[config.mk]
export PLATFORM = asap7
export DESIGN_NAME = move_sequencer
export DESIGN_NICKNAME = d
export VERILOG_FILES = /design/src/rtl/chess_pkg.sv /design/src/rtl/move_screen.sv /design/src/rtl/move_sequencer.sv
export SDC_FILE = /design/constraint.sdc
export NUM_CORES = 1
export LEC_CHECK = 0
export ABC_CLOCK_PERIOD_IN_PS = 480
export BUFFER_PORTS_ARGS = -buffer_cell BUFx2_ASAP7_75t_R
export CELL_PAD_IN_SITES_DETAIL_PLACEMENT = 0
export CELL_PAD_IN_SITES_GLOBAL_PLACEMENT = 2
export CORE_MARGIN = 2
export CORE_UTILIZATION = 37
export CORNER = WC
export DETAILED_ROUTE_END_ITERATION = 10
export PLACE_DENSITY = 0.88
export SYNTH_ARGS = -nofsm -noshare
export SYNTH_HDL_FRONTEND = slang
export SYNTH_SLANG_ARGS = --single-unit
[constraint.sdc]
# times in ps, capacitances in fF
create_clock -name clk -period 480 [get_ports clk]
set_input_delay 24 -clock clk [delete_from_list [all_inputs] [get_ports clk]]
set_output_delay 24 -clock clk [all_outputs]
set_load 5 [all_outputs]
[src/rtl/chess_pkg.sv]
// Shared piece encoding, FSM state and reject-reason types for the move sequencer.
// Piece codes: 0 empty, 1-6 white P,B,N,R,Q,K, 7-C black P,B,N,R,Q,K, D-F invalid.
package chess_pkg;

    localparam int PIECE_W = 4;
    localparam int SQ_W    = 6;

    localparam logic [PIECE_W-1:0] EMPTY    = 4'h0;
    localparam logic [PIECE_W-1:0] W_PAWN   = 4'h1;
    localparam logic [PIECE_W-1:0] W_QUEEN  = 4'h5;
    localparam logic [PIECE_W-1:0] W_KING   = 4'h6;
    localparam logic [PIECE_W-1:0] B_PAWN   = 4'h7;
    localparam logic [PIECE_W-1:0] B_QUEEN  = 4'hB;
    localparam logic [PIECE_W-1:0] B_KING   = 4'hC;

    typedef enum logic [2:0] {
        S_IDLE,
        S_RD_SRC,
        S_RD_DST,
        S_CHECK,
        S_REMOVE,
        S_PLACE,
        S_DONE,
        S_REJECT
    } state_t;

    typedef enum logic [2:0] {
        RJ_NONE      = 3'd0,
        RJ_SAME_SQ   = 3'd1,
        RJ_SRC_EMPTY = 3'd2,
        RJ_NOT_TURN  = 3'd3,
        RJ_DST_OWN   = 3'd4
    } reject_t;

    function automatic logic is_empty(input logic [PIECE_W-1:0] code);
        return code == EMPTY;
    endfunction

    function automatic logic is_white(input logic [PIECE_W-1:0] code);
        return (code >= W_PAWN) && (code <= W_KING);
    endfunction

    function automatic logic is_black(input logic [PIECE_W-1:0] code);
        return (code >= B_PAWN) && (code <= B_KING);
    endfunction

    // Empty counts as valid; only D-F are garbage.
    function automatic logic is_valid(input logic [PIECE_W-1:0] code);
        return code <= B_KING;
    endfunction

endpackage

[src/rtl/move_screen.sv]
// Combinational legality screen: ownership and side-to-move checks only, first failing
// rule wins (same square, source empty/invalid, source not ours, destination ours/invalid).
module move_screen
    import chess_pkg::*;
#(
    parameter int CODE_W = PIECE_W,
    parameter int POS_W  = SQ_W
) (
    input  logic [CODE_W-1:0] src_code,
    input  logic [CODE_W-1:0] dst_code,
    input  logic [POS_W-1:0]  src_pos,
    input  logic [POS_W-1:0]  dst_pos,
    input  logic              turn,
    output logic              ok,
    output logic [2:0]        reject_code,
    output logic              capture
);

    reject_t rc;
    logic    src_ours;
    logic    dst_ours;

    // NOTE: every output of a combinational block gets a default first, so no path leaves it unassigned and no latch is inferred.
    always_comb begin
        rc       = RJ_NONE;
        src_ours = turn ? is_black(src_code) : is_white(src_code);
        dst_ours = turn ? is_black(dst_code) : is_white(dst_code);
        capture  = turn ? is_white(dst_code) : is_black(dst_code);

        if (src_pos == dst_pos)
            rc = RJ_SAME_SQ;
        else if (is_empty(src_code) || !is_valid(src_code))
            rc = RJ_SRC_EMPTY;
        else if (!src_ours)
            rc = RJ_NOT_TURN;
        else if (dst_ours || !is_valid(dst_code))
            rc = RJ_DST_OWN;
    end

    assign ok          = (rc == RJ_NONE);
    assign reject_code = rc;

endmodule

[src/rtl/move_sequencer.sv]
// Sequences one move into the board register file: read src, read dst, screen, remove@src, place@dst.
// Optional feature: define PROMOTION_EN to turn a pawn reaching the far rank into a queen.
module move_sequencer
    import chess_pkg::*;
#(
    parameter int CODE_W = PIECE_W,
    parameter int POS_W  = SQ_W
) (
    input  logic              clk,
    input  logic              rst,
    input  logic              move_valid,
    output logic              move_ready,
    input  logic [POS_W-1:0]  move_src,
    input  logic [POS_W-1:0]  move_dst,
    output logic [POS_W-1:0]  rd_pos,
    input  logic [CODE_W-1:0] rd_code,
    output logic [POS_W-1:0]  wr_pos,
    output logic [CODE_W-1:0] wr_code,
    output logic              wr_place,
    output logic              wr_remove,
    output logic              turn,
    output logic              busy,
    output logic              done,
    output logic              reject,
    output logic [2:0]        reject_code,
    output logic              capture,
    output logic [CODE_W-1:0] captured
);

    state_t            state_q, state_d;
    logic [POS_W-1:0]  src_pos, dst_pos;
    logic [CODE_W-1:0] src_code, dst_code;
    logic [CODE_W-1:0] place_code;
    logic              scr_ok, scr_capture;
    logic [2:0]        scr_rc;

    move_screen #(.CODE_W(CODE_W), .POS_W(POS_W)) u_screen (
        .src_code    (src_code),
        .dst_code    (dst_code),
        .src_pos     (src_pos),
        .dst_pos     (dst_pos),
        .turn        (turn),
        .ok          (scr_ok),
        .reject_code (scr_rc),
        .capture     (scr_capture)
    );

    // NOTE: clocked state uses non-blocking assignments so every register samples pre-edge values.
    always_ff @(posedge clk or posedge rst) begin
        if (rst) begin
            state_q     <= S_IDLE;
            src_pos     <= '0;
            dst_pos     <= '0;
            src_code    <= '0;
            dst_code    <= '0;
            rd_pos      <= '0;
            turn        <= 1'b0;
            reject_code <= '0;
            capture     <= 1'b0;
            captured    <= '0;
        end else begin
            state_q <= state_d;
            case (state_q)
                S_IDLE: if (move_valid) begin
                    src_pos <= move_src;
                    dst_pos <= move_dst;
                    rd_pos  <= move_src;
                end
                S_RD_SRC: begin
                    src_code <= rd_code;
                    rd_pos   <= dst_pos;
                end
                S_RD_DST: dst_code <= rd_code;
                S_CHECK: begin
                    reject_code <= scr_rc;
                    capture     <= scr_ok && scr_capture;
                    captured    <= (scr_ok && scr_capture) ? dst_code : '0;
                end
                S_DONE:  turn <= ~turn;
                default: ;
            endcase
        end
    end

    always_comb begin
        place_code = src_code;
`ifdef PROMOTION_EN
        if (src_code == W_PAWN && dst_pos[POS_W-1:POS_W-3] == 3'd0)
            place_code = W_QUEEN;
        else if (src_code == B_PAWN && dst_pos[POS_W-1:POS_W-3] == 3'd7)
            place_code = B_QUEEN;
`endif
    end

    // Strobes decode from state_q alone, so an async reset drops them immediately.
    always_comb begin
        state_d    = state_q;
        move_ready = 1'b0;
        done       = 1'b0;
        reject     = 1'b0;
        wr_place   = 1'b0;
        wr_remove  = 1'b0;
        wr_pos     = '0;
        wr_code    = '0;
        case (state_q)
            S_IDLE: begin
                move_ready = 1'b1;
                if (move_valid)
                    state_d = S_RD_SRC;
            end
            S_RD_SRC: state_d = S_RD_DST;
            S_RD_DST: state_d = S_CHECK;
            S_CHECK:  state_d = scr_ok ? S_REMOVE : S_REJECT;
            S_REMOVE: begin
                wr_remove = 1'b1;
                wr_pos    = src_pos;
                state_d   = S_PLACE;
            end
            S_PLACE: begin
                wr_place = 1'b1;
                wr_pos   = dst_pos;
                wr_code  = place_code;
                state_d  = S_DONE;
            end
            S_DONE: begin
                done    = 1'b1;
                state_d = S_IDLE;
            end
            S_REJECT: begin
                reject  = 1'b1;
                state_d = S_IDLE;
            end
            default: state_d = S_IDLE;
        endcase
    end

    assign busy = ~move_ready;

endmodule

# --- Word level (Yosys, flattened, before mapping) ---
# Cells that the tools add are included.
word_totals:
  ff_bits: 38
  output_inout_bits: 31
  wordCells: 65
op_classes:
  n_lt_le_gt_ge: 8
  eq_ne: 9
  muxes: 20
  n_bitwise: 2
  n_reduce_logical: 16
op_table:
  columns: ["cell", "count"]
  rows:
  - ["$pmux W6 S2", 2]
  - ["$pmux W3 S7", 1]
  - ["$mux W3", 5]
  - ["$eq A3 B3 Y1 const B", 4]
  - ["$ge A4 B1 Y1 const B", 2]
  - ["$ge A4 B3 Y1 const B", 2]
  - ["$le A4 B3 Y1 const B", 2]
  - ["$le A4 B4 Y1 const B", 2]
  - ["$mux W1", 8]
  - ["$mux W4", 2]
  - ["$eq A3 B2 Y1 const B", 2]
  - ["$eq A6 B6 Y1", 1]
  - ["$logic_not A3 Y1", 2]
  - ["$mux W6", 1]
  - ["$logic_and A1 B1 Y1", 5]
  - ["$logic_not A4 Y1", 1]
  - ["$reduce_and A2 Y1", 2]
  - ["$eq A3 B1 Y1 const B", 1]
  - ["$logic_not A1 Y1", 2]
  - ["$logic_or A1 B1 Y1", 2]
  - ["$mux W2", 1]
  - ["$ne A2 B2 Y1 const B", 1]
  - ["$not A1 Y1", 2]
  - ["$reduce_bool A2 Y1", 1]
  - ["$reduce_or A2 Y1", 1]

# --- Longest topological paths before layout ---
# Gate-level depths: netlist (run 1).
depth:
  word_depth: 11
  mapped_depth: 7
  ltp_nobuf: 5

# --- Hierarchy ---
# From an unflattened synthesis (run 1), not the netlist that was laid out.
unflattened:
  cells_unflattened: 247
  area_unflattened_um2: 34.496
modules_own_cells:
  columns: ["module", "instances", "cells_per_inst", "area_per_inst_um2"]
  rows:
  - ["move_sequencer", 1, 204, 29.320]
  - ["move_screen", 1, 43, 5.176]

# --- Worst setup path before layout (run 1) ---
# No wires, ideal clock.
synth_path:
  kind: "register to register"
  startpoint: "reg turn"
  endpoint: "reg captured[0]"
  setup_time_ps: 41.4
  arrival_ps: 395.3
  slack_ps: 43.3
  stages_incl_launch_ff: 8
  path_buffers: 2
  synth_period_minus_slack_ps: 436.7
  cell_sequence: "DFFASRHQNx1 > BUFx12f > INVx8 > OR5x1 > OA211x2 > OR5x1 > BUFx6f > OAI22x1"
synth_between:
  elab_chain_cells: 9
  word_cells_on_any_way: 11
  classes_between: "mux (8); reduce/logical (3)"
synth_lines:
  columns: ["item", "line_no", "source"]
  rows:
  - ["from (decl)", "move_sequencer.sv:21", "output logic turn,"]
  - ["from (signal assigned)", "move_sequencer.sv:79", "S_DONE: turn <= ~turn;"]
  - ["$mux W1", "move_screen.sv:27", "dst_ours = turn ? is_black(dst_code) : is_white(dst_code);"]
  - ["$logic_or A1 B1 Y1", "move_screen.sv:36", "else if (dst_ours || !is_valid(dst_code))"]
  - ["$mux W3", "move_screen.sv:36", null]
  - ["$mux W3", "move_screen.sv:34", "else if (!src_ours)"]
  - ["$mux W3", "move_screen.sv:32", "else if (is_empty(src_code) || !is_valid(src_code))"]
  - ["$mux W3", "move_screen.sv:30", "if (src_pos == dst_pos)"]
  - ["$logic_not A3 Y1", "move_screen.sv:40", "assign ok = (rc == RJ_NONE);"]
  - ["$logic_and A1 B1 Y1 (*)", "move_sequencer.sv:77", "captured <= (scr_ok && scr_capture) ? dst_code : '0;"]
  - ["$mux W4 (*)", "move_sequencer.sv:77", null]
  - ["to (signal assigned)", "move_sequencer.sv:77", null]
  - ["to (decl)", "move_sequencer.sv:27", "output logic [CODE_W-1:0] captured"]
# Mark *: on every way between the ends. The rest lies on a longest branch, timed or not.
# A chain may end at the register's enable or synchronous reset.

# --- Worst setup path after layout (run 1) ---
layout_path:
  startpoint: "reg src_code[0], in the netlist place_code[0]"
  endpoint: "reg captured[1]"
layout_between:
  elab_chain_cells: 9
  word_cells_on_any_way: 16
  classes_between: "order compare (4); mux (5); reduce/logical (7)"
layout_lines:
  columns: ["item", "line_no", "source"]
  rows:
  - ["from (decl)", "move_sequencer.sv:32", "logic [CODE_W-1:0] src_code, dst_code;"]
  - ["from (signal assigned)", "move_sequencer.sv:70", "src_code <= rd_code;"]
  - ["$ge A4 B1 Y1, or another cell as far along", "chess_pkg.sv:40", "return (code >= W_PAWN) && (code <= W_KING);"]
  - ["$logic_and A1 B1 Y1 (on tied branches)", "chess_pkg.sv:40, chess_pkg.sv:44", null]
  - ["$mux W1", "move_screen.sv:26", "src_ours = turn ? is_black(src_code) : is_white(src_code);"]
  - ["$mux W3", "move_screen.sv:34", null]
  - ["$mux W3 (*)", "move_screen.sv:32", null]
  - ["$mux W3 (*)", "move_screen.sv:30", null]
  - ["$logic_not A3 Y1 (*)", "move_screen.sv:40", null]
  - ["$logic_and A1 B1 Y1 (*)", "move_sequencer.sv:77", null]
  - ["$mux W4 (*)", "move_sequencer.sv:77", null]
# Marks and branches as above.

==> summary.md, run 1 <==
| Metric | Value |
|---|---|
| Status | `complete, no violations` |
| Via Count | `2369` |
| Crit path depth | `5` |
| Congestion Overflow GR | `0` |
| Crit path max fanout | `5` |
| Dpl cell area | `around 38 um2` |
| Fmax achieved | `2.18 GHz` |
| Hold/Removal Path Class | `input pin to asynchronous set/reset pin` |
| Worst Setup EP | `captured[1]$_DFFE_PP0P_` |
| Place WS | `33.0 ps` |
| Pin count of the biggest net entering global routing | `39` |
| Antenna Nets Post-Route | `0` |
| Die area | `roughly 180 um2` |
| Max-cap violations | `0` |
| Adder-Cell Fraction of Synth Area | `0%` |
| Critical Path RT | `523 ps` |
| XOR/XNOR Fraction of Synth Area | `4.03%` |
| Worst path bufs/invs | `0` |
| DRC errors left | `0` |
| Synth warn | `1` |
| Initial core utilization | `between 30% and 40%` |
| DRT Pass-1 Iters | `4` |
| Family with the most delay on the worst path | `simple AND/OR/NAND/NOR gates` |
| Post-DP HPWL | `512 um` |
| Leakage | `roughly 420 nW` |
| Setup TNS Final | `0 ps` |
| Post-synthesis cell type count | `30` |
| Worst EP arrival | `501 ps` |
| Clock transition at the registers of the reported paths | `56 ps` |
| Top Ports | `50` |
| Vias/cell | `5.71` |
| Final Skew | `approximately 9.4 ps` |
| Antenna Cells | `0` |
| Worst skew pair latency | `79 ps` |
| Fin. max-slew vios | `0` |
| Tmin final | `458 ps` |
| Dominant cell type by area after synthesis | `DFFASRHQNx1` |
| Max VDD drop | `2420 uV` |
| Number of global-route vias before repair | `2330` |
| Mean post-synth cell area | `0.144 um2` |
| CTS Root Cell | `BUFx2` |
| Tot GR Track Use | `under 10%` |
| Placed cell count | `370` |
| WL M4 | `64 um` |
| Max layer used | `M5` |
| First-pass GRT wire length | `roughly 1100 um` |
| CTS tree | `done` |
| Main synth FF type | `DFFASRHQNx1` |
| Die width | `~13 um` |
| Delay of the slowest critical-path stage | `126 ps` |
| Flops & latches, synth | `38` |
| Worst r2r src | `place_code[0]$_DFFE_PP0P_` |
| WL per Instance | `1.63 um` |
| H-tree levels | `2` |
| Final Cell Area | `between 40 and 50 um2` |
| CP Launch Type | `register` |
| Worst Setup Slack, final | `between 20 and 25 ps` |
| Area delta synth->final | `31.5%` |
| R2r setup slk | `22 ps` |
| CTS Sinks | `38` |
| Initial detailed-routing violation count | `52` |
| Clock Path Buffers | `2` |
| Worst slew margin | `about a fifth` |
| Die H | `13.3 um` |
| R2R cell count | `5` |
| Worst setup path class | `register to register` |
| PD cells | `between 10000 and 15000 nW/um2` |
| Total wire length | `675 um` |
| Fin cells | `415` |
| DRT M2 WL | `255 um` |
| Post-cts sizing count | `0` |
| RSZ-0062 raised after global routing | `false` |
| Rows | `33` |
| Port-buffer cells | `49` |
| Routability congestion estimate | `0.553` |
| Ranking of synthesized cells by area | `DFFASRHQNx1, OA21x2, NAND2x1, OAI22x1, NOR2x1` |
| Crit path capture type | `register` |
| Post-synth top area share | `45.2%` |
| Fin. Hold Viols | `0` |
| Sequential-to-total area share from yosys stat | `45.2%` |
| M3 Routed Length | `between 300 and 400 um` |
| # nets final | `368` |
| Slew @ Worst Pin | `256 ps` |
| CP Launch Point | `place_code[0]$_DFFE_PP0P_` |
| Post-Synthesis Cell Area | `31.9 um2` |
| Cell count after synthesis | `222` |
| Reg-to-Reg End | `captured[1]$_DFFE_PP0P_` |
| Core ar. | `81.8 um2` |
| Fraction of registers with async set/reset | `100%` |
| Simple-Gate Fraction of Synth Area | `a little under a fifth` |
| Post-synthesis compound-gate area fraction | `21.4%` |
| Fraction of layout cells with a size suffix above 1 | `44.1%` |
| CTS Buf Count | `5` |
| Worst path slowest cell | `DFFASRHQNx1` |
| Largest family of logic cells by synthesized area | `compound AO/OA/AOI/OAI gates` |
| Worst path cell trace | `AND2x4, OA211x2, OR4x1, OR5x1, OAI22x1` |
| Final setup viols | `0` |
| Final worst path period share | `95.5%` |
| Hold slack | `1.35 ps` |
-- final cells by class --
| class | count | area [um2] |
|---|---|---|
| Fill cell | 477 | 39.9 |
| Inverter | 30 | 1.43 |
| Sequential cell | 38 | 14.4 |
| Clock buffer | 7 | 0.773 |
| Multi-Input combinational cell | 133 | 14.1 |
| Tie cell | 38 | 1.66 |
| Timing Repair Buffer | 103 | 7.63 |
| Tap cell | 66 | 1.92 |
-- layout by cell type, fill, tap and decap left out, types with 2 or more instances in the layout --
| master | instances |
|---|---|
| AO221x1 | 4 |
| BUFx2 | 104 |
| NAND2x1 | 22 |
| OR3x1 | 8 |
| AOI21x1 | 7 |
| AND3x1 | 5 |
| AND2x2 | 3 |
| NOR2x1 | 16 |
| OAI21x1 | 2 |
| DFFASRHQNx1 | 38 |
| AND4x1 | 2 |
| BUFx3 | 3 |
| INVx1 | 28 |
| OR2x2 | 5 |
| OR5x1 | 2 |
| BUFx10 | 2 |
| XNOR2x2 | 8 |
| OA21x2 | 21 |
| TIEHIx1 | 38 |
| AO21x1 | 8 |
| OA211x2 | 3 |
| AO22x1 | 2 |
| OAI22x1 | 10 |
-- layer usage --
metal,up-vias,global-route usage (%)
M5,0,1.32
M1,939,-
M6,0,0
M4,27,2.62
M7,-,0
M2,1300,9.24
M3,103,9.91
-- state kept, by name, summed over array words and instances (netlist names) --
register and count:
capture 1, captured 4, dst_code 4, dst_pos 6, place_code 4, rd_pos 6
reject_code 3, src_pos 6, state_q 3, turn 1
-- kinds of logic (layout without fill, tap and decap cells) --
kind of cell | count (synthesis) | in the layout
simple gates | 66 | 66
buf+inv | 50 | 140
xor+xnor | 8 | 8
flops | 38 | 38
compound gates | 59 | 59
other cells | 1 | 38
-- stage by stage --
step	total power, mW	util, %
3_3_place_gp	0.447	46.9
3_5_place_dp	0.448	46.9
4_1_cts	0.497	50.9
2_1_floorplan	0.408	-
5_1_grt	0.517	51.2
6_report	0.494	51.2
-- worst min-delay path by stage --
stage                              to  slack, ps        start
2_1_floorplan  src_pos[0]$_DFFE_PP0P_         38  move_src[0]
3_3_place_gp   dst_pos[2]$_DFFE_PP0P_         65  move_dst[2]
3_5_place_dp   dst_pos[0]$_DFFE_PP0P_         64  move_dst[0]
4_1_cts        state_q[0]$_DFFE_PP0P_        0.3   move_valid
5_1_grt        dst_pos[2]$_DFFE_PP0P_          4          rst
6_report       dst_pos[2]$_DFFE_PP0P_          1          rst
-- repair_timing --
item / CTS / global route
endpoints found under the setup margin: 7 / 0
hold buffers: 33 / 4
hold endpoints to repair: 25 / 4
setup buffers: 1 / 0
-- worst reg2reg max path, stage by stage, from the launching register on --
cell	delay, ps
DFFASRHQNx1	126
AND2x4	43
OA211x2	47
OR4x1	68
OR5x1	106
OAI22x1	31
-- synth_stat cells, drive strengths merged, types with 7 or more instances --
master      n
NAND2      23
DFFASRHQN  38
INV        30
OAI22      10
BUF        20
XNOR2       8
OA21       21
NOR2       16
AOI21       7
AO21        8
OR3         8
-- where the power goes --
part	switching, mW	total, mW	leakage [nW]	internal [mW]
clock network	0.0235	0.0455	13.2	0.0220
logic	0.147	0.285	311	0.138
registers	0.0370	0.163	94.8	0.126
Note: power is estimated with default switching activity, not from simulation.
==> run 2, diff against run 1 <==
--- a/config.mk
+++ b/config.mk
@@ -9,7 +9,6 @@
 export BUFFER_PORTS_ARGS = -buffer_cell BUFx2_ASAP7_75t_R
 export CELL_PAD_IN_SITES_DETAIL_PLACEMENT = 0
 export CELL_PAD_IN_SITES_GLOBAL_PLACEMENT = 2
-export CORE_MARGIN = 2
 export CORE_UTILIZATION = 37
 export CORNER = WC
 export DETAILED_ROUTE_END_ITERATION = 10
==> run 2 against run 1 <==
  * Sequential share of layout area is 0.56 points higher
  * Via count is 1.1% lower
  * Power shrank 2.3%
  * Final cell count fell by 1.4%
  * Count of clock-buffer cells in the layout shrank 1
  * Clock power is 20% lower
  * Non-clock buffer count is 8 lower
  * Critical path type unchanged
  * Largest cell class unchanged
==> summary.md, run 2 (synthesis results as in run 1) <==
| Metric | Value |
|---|---|
| Status | `complete, no violations` |
| Tot Pwr | `0.482 mW (-2.3%)` |
| Worst slew margin | `19.3% (-0.76 points)` |
| Fmax achieved | `2.17 GHz (-0.56%)` |
| DRT M2 WL | `235 um (-7.8%)` |
| WL per Instance | `1.50 um (-7.6%)` |
| Tmin final | `461 ps (+2.57 ps)` |
| Slew @ Worst Pin | `258 ps (+2.43 ps)` |
| Worst EP arrival | `506 ps (+5 ps)` |
| Total wire length | `615 um (-8.9%)` |
| Most frequent cells in the layout | `BUFx2, DFFASRHQNx1, TIEHIx1` |
| Initial detailed-routing violation count | `53 (+1.9%)` |
| Congestion Overflow GR | `0 (unchanged)` |
| Fin. Hold Viols | `0 (unchanged)` |
| Antenna Nets Post-Route | `0 (unchanged)` |
| WL M4 | `49 um (-23%)` |
| Family with the most delay on the worst path | `simple AND/OR/NAND/NOR gates` |
| DRT Pass-1 Iters | `4 (unchanged)` |
| Place WS | `28.1 ps (-4.94 ps)` |
| Initial core utilization | `37.6% (-1.4 points)` |
| CTS Sinks | `38 (unchanged)` |
| Post-DP HPWL | `437 um (-15%)` |
| Crit path max fanout | `6 (+1)` |
| Top flop regs | `dst_pos (6), rd_pos (6), src_pos (6)` |
| CTS Root Cell | `BUFx2` |
| Vias/cell | `5.73 (+0.31%)` |
| Max VDD drop | `2490 uV (+2.8%)` |
| Port-buffer cells | `49 (unchanged)` |
| Rows | `34 (+3.0%)` |
| Fin. max-slew vios | `0 (unchanged)` |
| Crit path capture type | `register` |
| Most common cell after layout, fill and taps aside | `BUFx2` |
| Worst setup path class | `register to register` |
| Top Ports | `50 (unchanged)` |
| Area delta synth->final | `29.4%` |
| Die H | `11.3 um (-15%)` |
| First-pass GRT wire length | `987 um (-11%)` |
| CTS tree | `done` |
| Setup TNS Final | `0 ps (unchanged)` |
| RSZ-0062 raised after global routing | `false` |
| Final Skew | `6.89 ps (-2.55 ps)` |
| Leakage | `405 nW (-3.3%)` |
| DRC errors left | `0 (unchanged)` |
| Number of global-route vias before repair | `2171 (-6.8%)` |
| Die width | `11.3 um (-15%)` |
| Fraction of layout cells with a size suffix above 1 | `43.1% (-1.0 points)` |
| Worst path bufs/invs | `0 (unchanged)` |
| Final worst path period share | `96.0% (+0.53 points)` |
| Worst path slowest cell | `DFFASRHQNx1` |
| Via Count | `2342 (-1.1%)` |
| Fin cells | `409 (-1.4%)` |
| M3 Routed Length | `309 um (-6.4%)` |
| Critical Path RT | `525 ps (+2 ps)` |
| Routability congestion estimate | `0.519 (-6.1%)` |
| Clock Path Buffers | `2 (unchanged)` |
| CP Launch Type | `register` |
| Placed cell count | `366 (-1.1%)` |
| Antenna Cells | `0 (unchanged)` |
| Hold/Removal Path Class | `input pin to asynchronous set/reset pin` |
| H-tree levels | `2 (unchanged)` |
| Core ar. | `84.8 um2 (+3.6%)` |
| Die area | `127 um2 (-28%)` |
| PD cells | `11700 nW/um2 (-0.71%)` |
| Clock transition at the registers of the reported paths | `53 ps (-3 ps)` |
| Final Cell Area | `41.2 um2 (-1.6%)` |
| Worst path cell trace | `AND2x4, OA211x2, OR4x1, OR5x1, OAI22x1` |
| Delay of the slowest critical-path stage | `130 ps (+4 ps)` |
| Final setup viols | `0 (unchanged)` |
| Tot GR Track Use | `6.04% (+1.3 points)` |
| Share of the core filled with cells | `48.6% (-2.6 points)` |
| Hold slack | `1.44 ps (+0.0933 ps)` |
| Dpl cell area | `38.0 um2 (-1.1%)` |
| Pin count of the biggest net entering global routing | `39 (unchanged)` |
| CTS Buf Count | `5 (unchanged)` |
| # fillers | `496 (+4.0%)` |
| Max-cap violations | `0 (unchanged)` |
| Worst Setup Slack, final | `19.1 ps (-2.57 ps)` |
| Worst skew pair latency | `77 ps (-2 ps)` |
| # nets final | `361 (-1.9%)` |
run 2: per-layer routing:
metal	share of wire [%]	track usage, %	vias to the layer above
M1	-	-	926
M2	38	12.5	1293
M3	50	12.5	99
M4	8.0	2.74	24
M5	3.3	1.71	0
M6	0	0	0
M7	0	0	-
run 2: worst paths after layout:
kind	from	to	slack [ps]	cells after the start
max	place_code[0]$_DFFE_PP0P_	captured[2]$_DFFE_PP0P_	19	5
min in group clk	move_src[3]	src_pos[3]$_DFFE_PP0P_	3	4
min reg2reg	captured[3]$_DFFE_PP0P_	captured[3]$_DFFE_PP0P_	81	1
max in group asynchronous	rst	rd_pos[3]$_DFFE_PP0P_	417	2
max reg2reg	place_code[0]$_DFFE_PP0P_	captured[2]$_DFFE_PP0P_	19	5
min	rst	dst_pos[4]$_DFFE_PP0P_	1	2
run 2: what timing repair did:
item | in CTS | in global routing
hold buffers | 27 | 6
setup buffers | 0 | 3
setup endpoints to repair | 11 | 10
endpoints found under the hold margin | 23 | 7
gates cloned | 0 | 1
gates resized for setup | 1 | 1
pin swaps | 0 | 1
run 2: layout make-up:
cell class              instances  area [um2]  share of cell area, %
flip-flops and latches         38        14.4                   34.9
repair buffers                 95        7.01                   17.0
inverters                      30        1.43                   3.47
well taps                      68        1.98                   4.81
multi-input cells             134        14.2                   34.4
tie cells                      38        1.66                   4.03
clock buffers                   6       0.539                   1.31
run 2: where the power goes:
part / internal (mW) / switching, mW
combinational: 0.136 / 0.143
clock: 0.0139 / 0.0227
sequential: 0.126 / 0.0407
run 2: worst reg2reg max path, stage delays in order (launching register included):
cell,delay [ps]
DFFASRHQNx1,130
AND2x4,46
OA211x2,47
OR4x1,68
OR5x1,107
OAI22x1,31
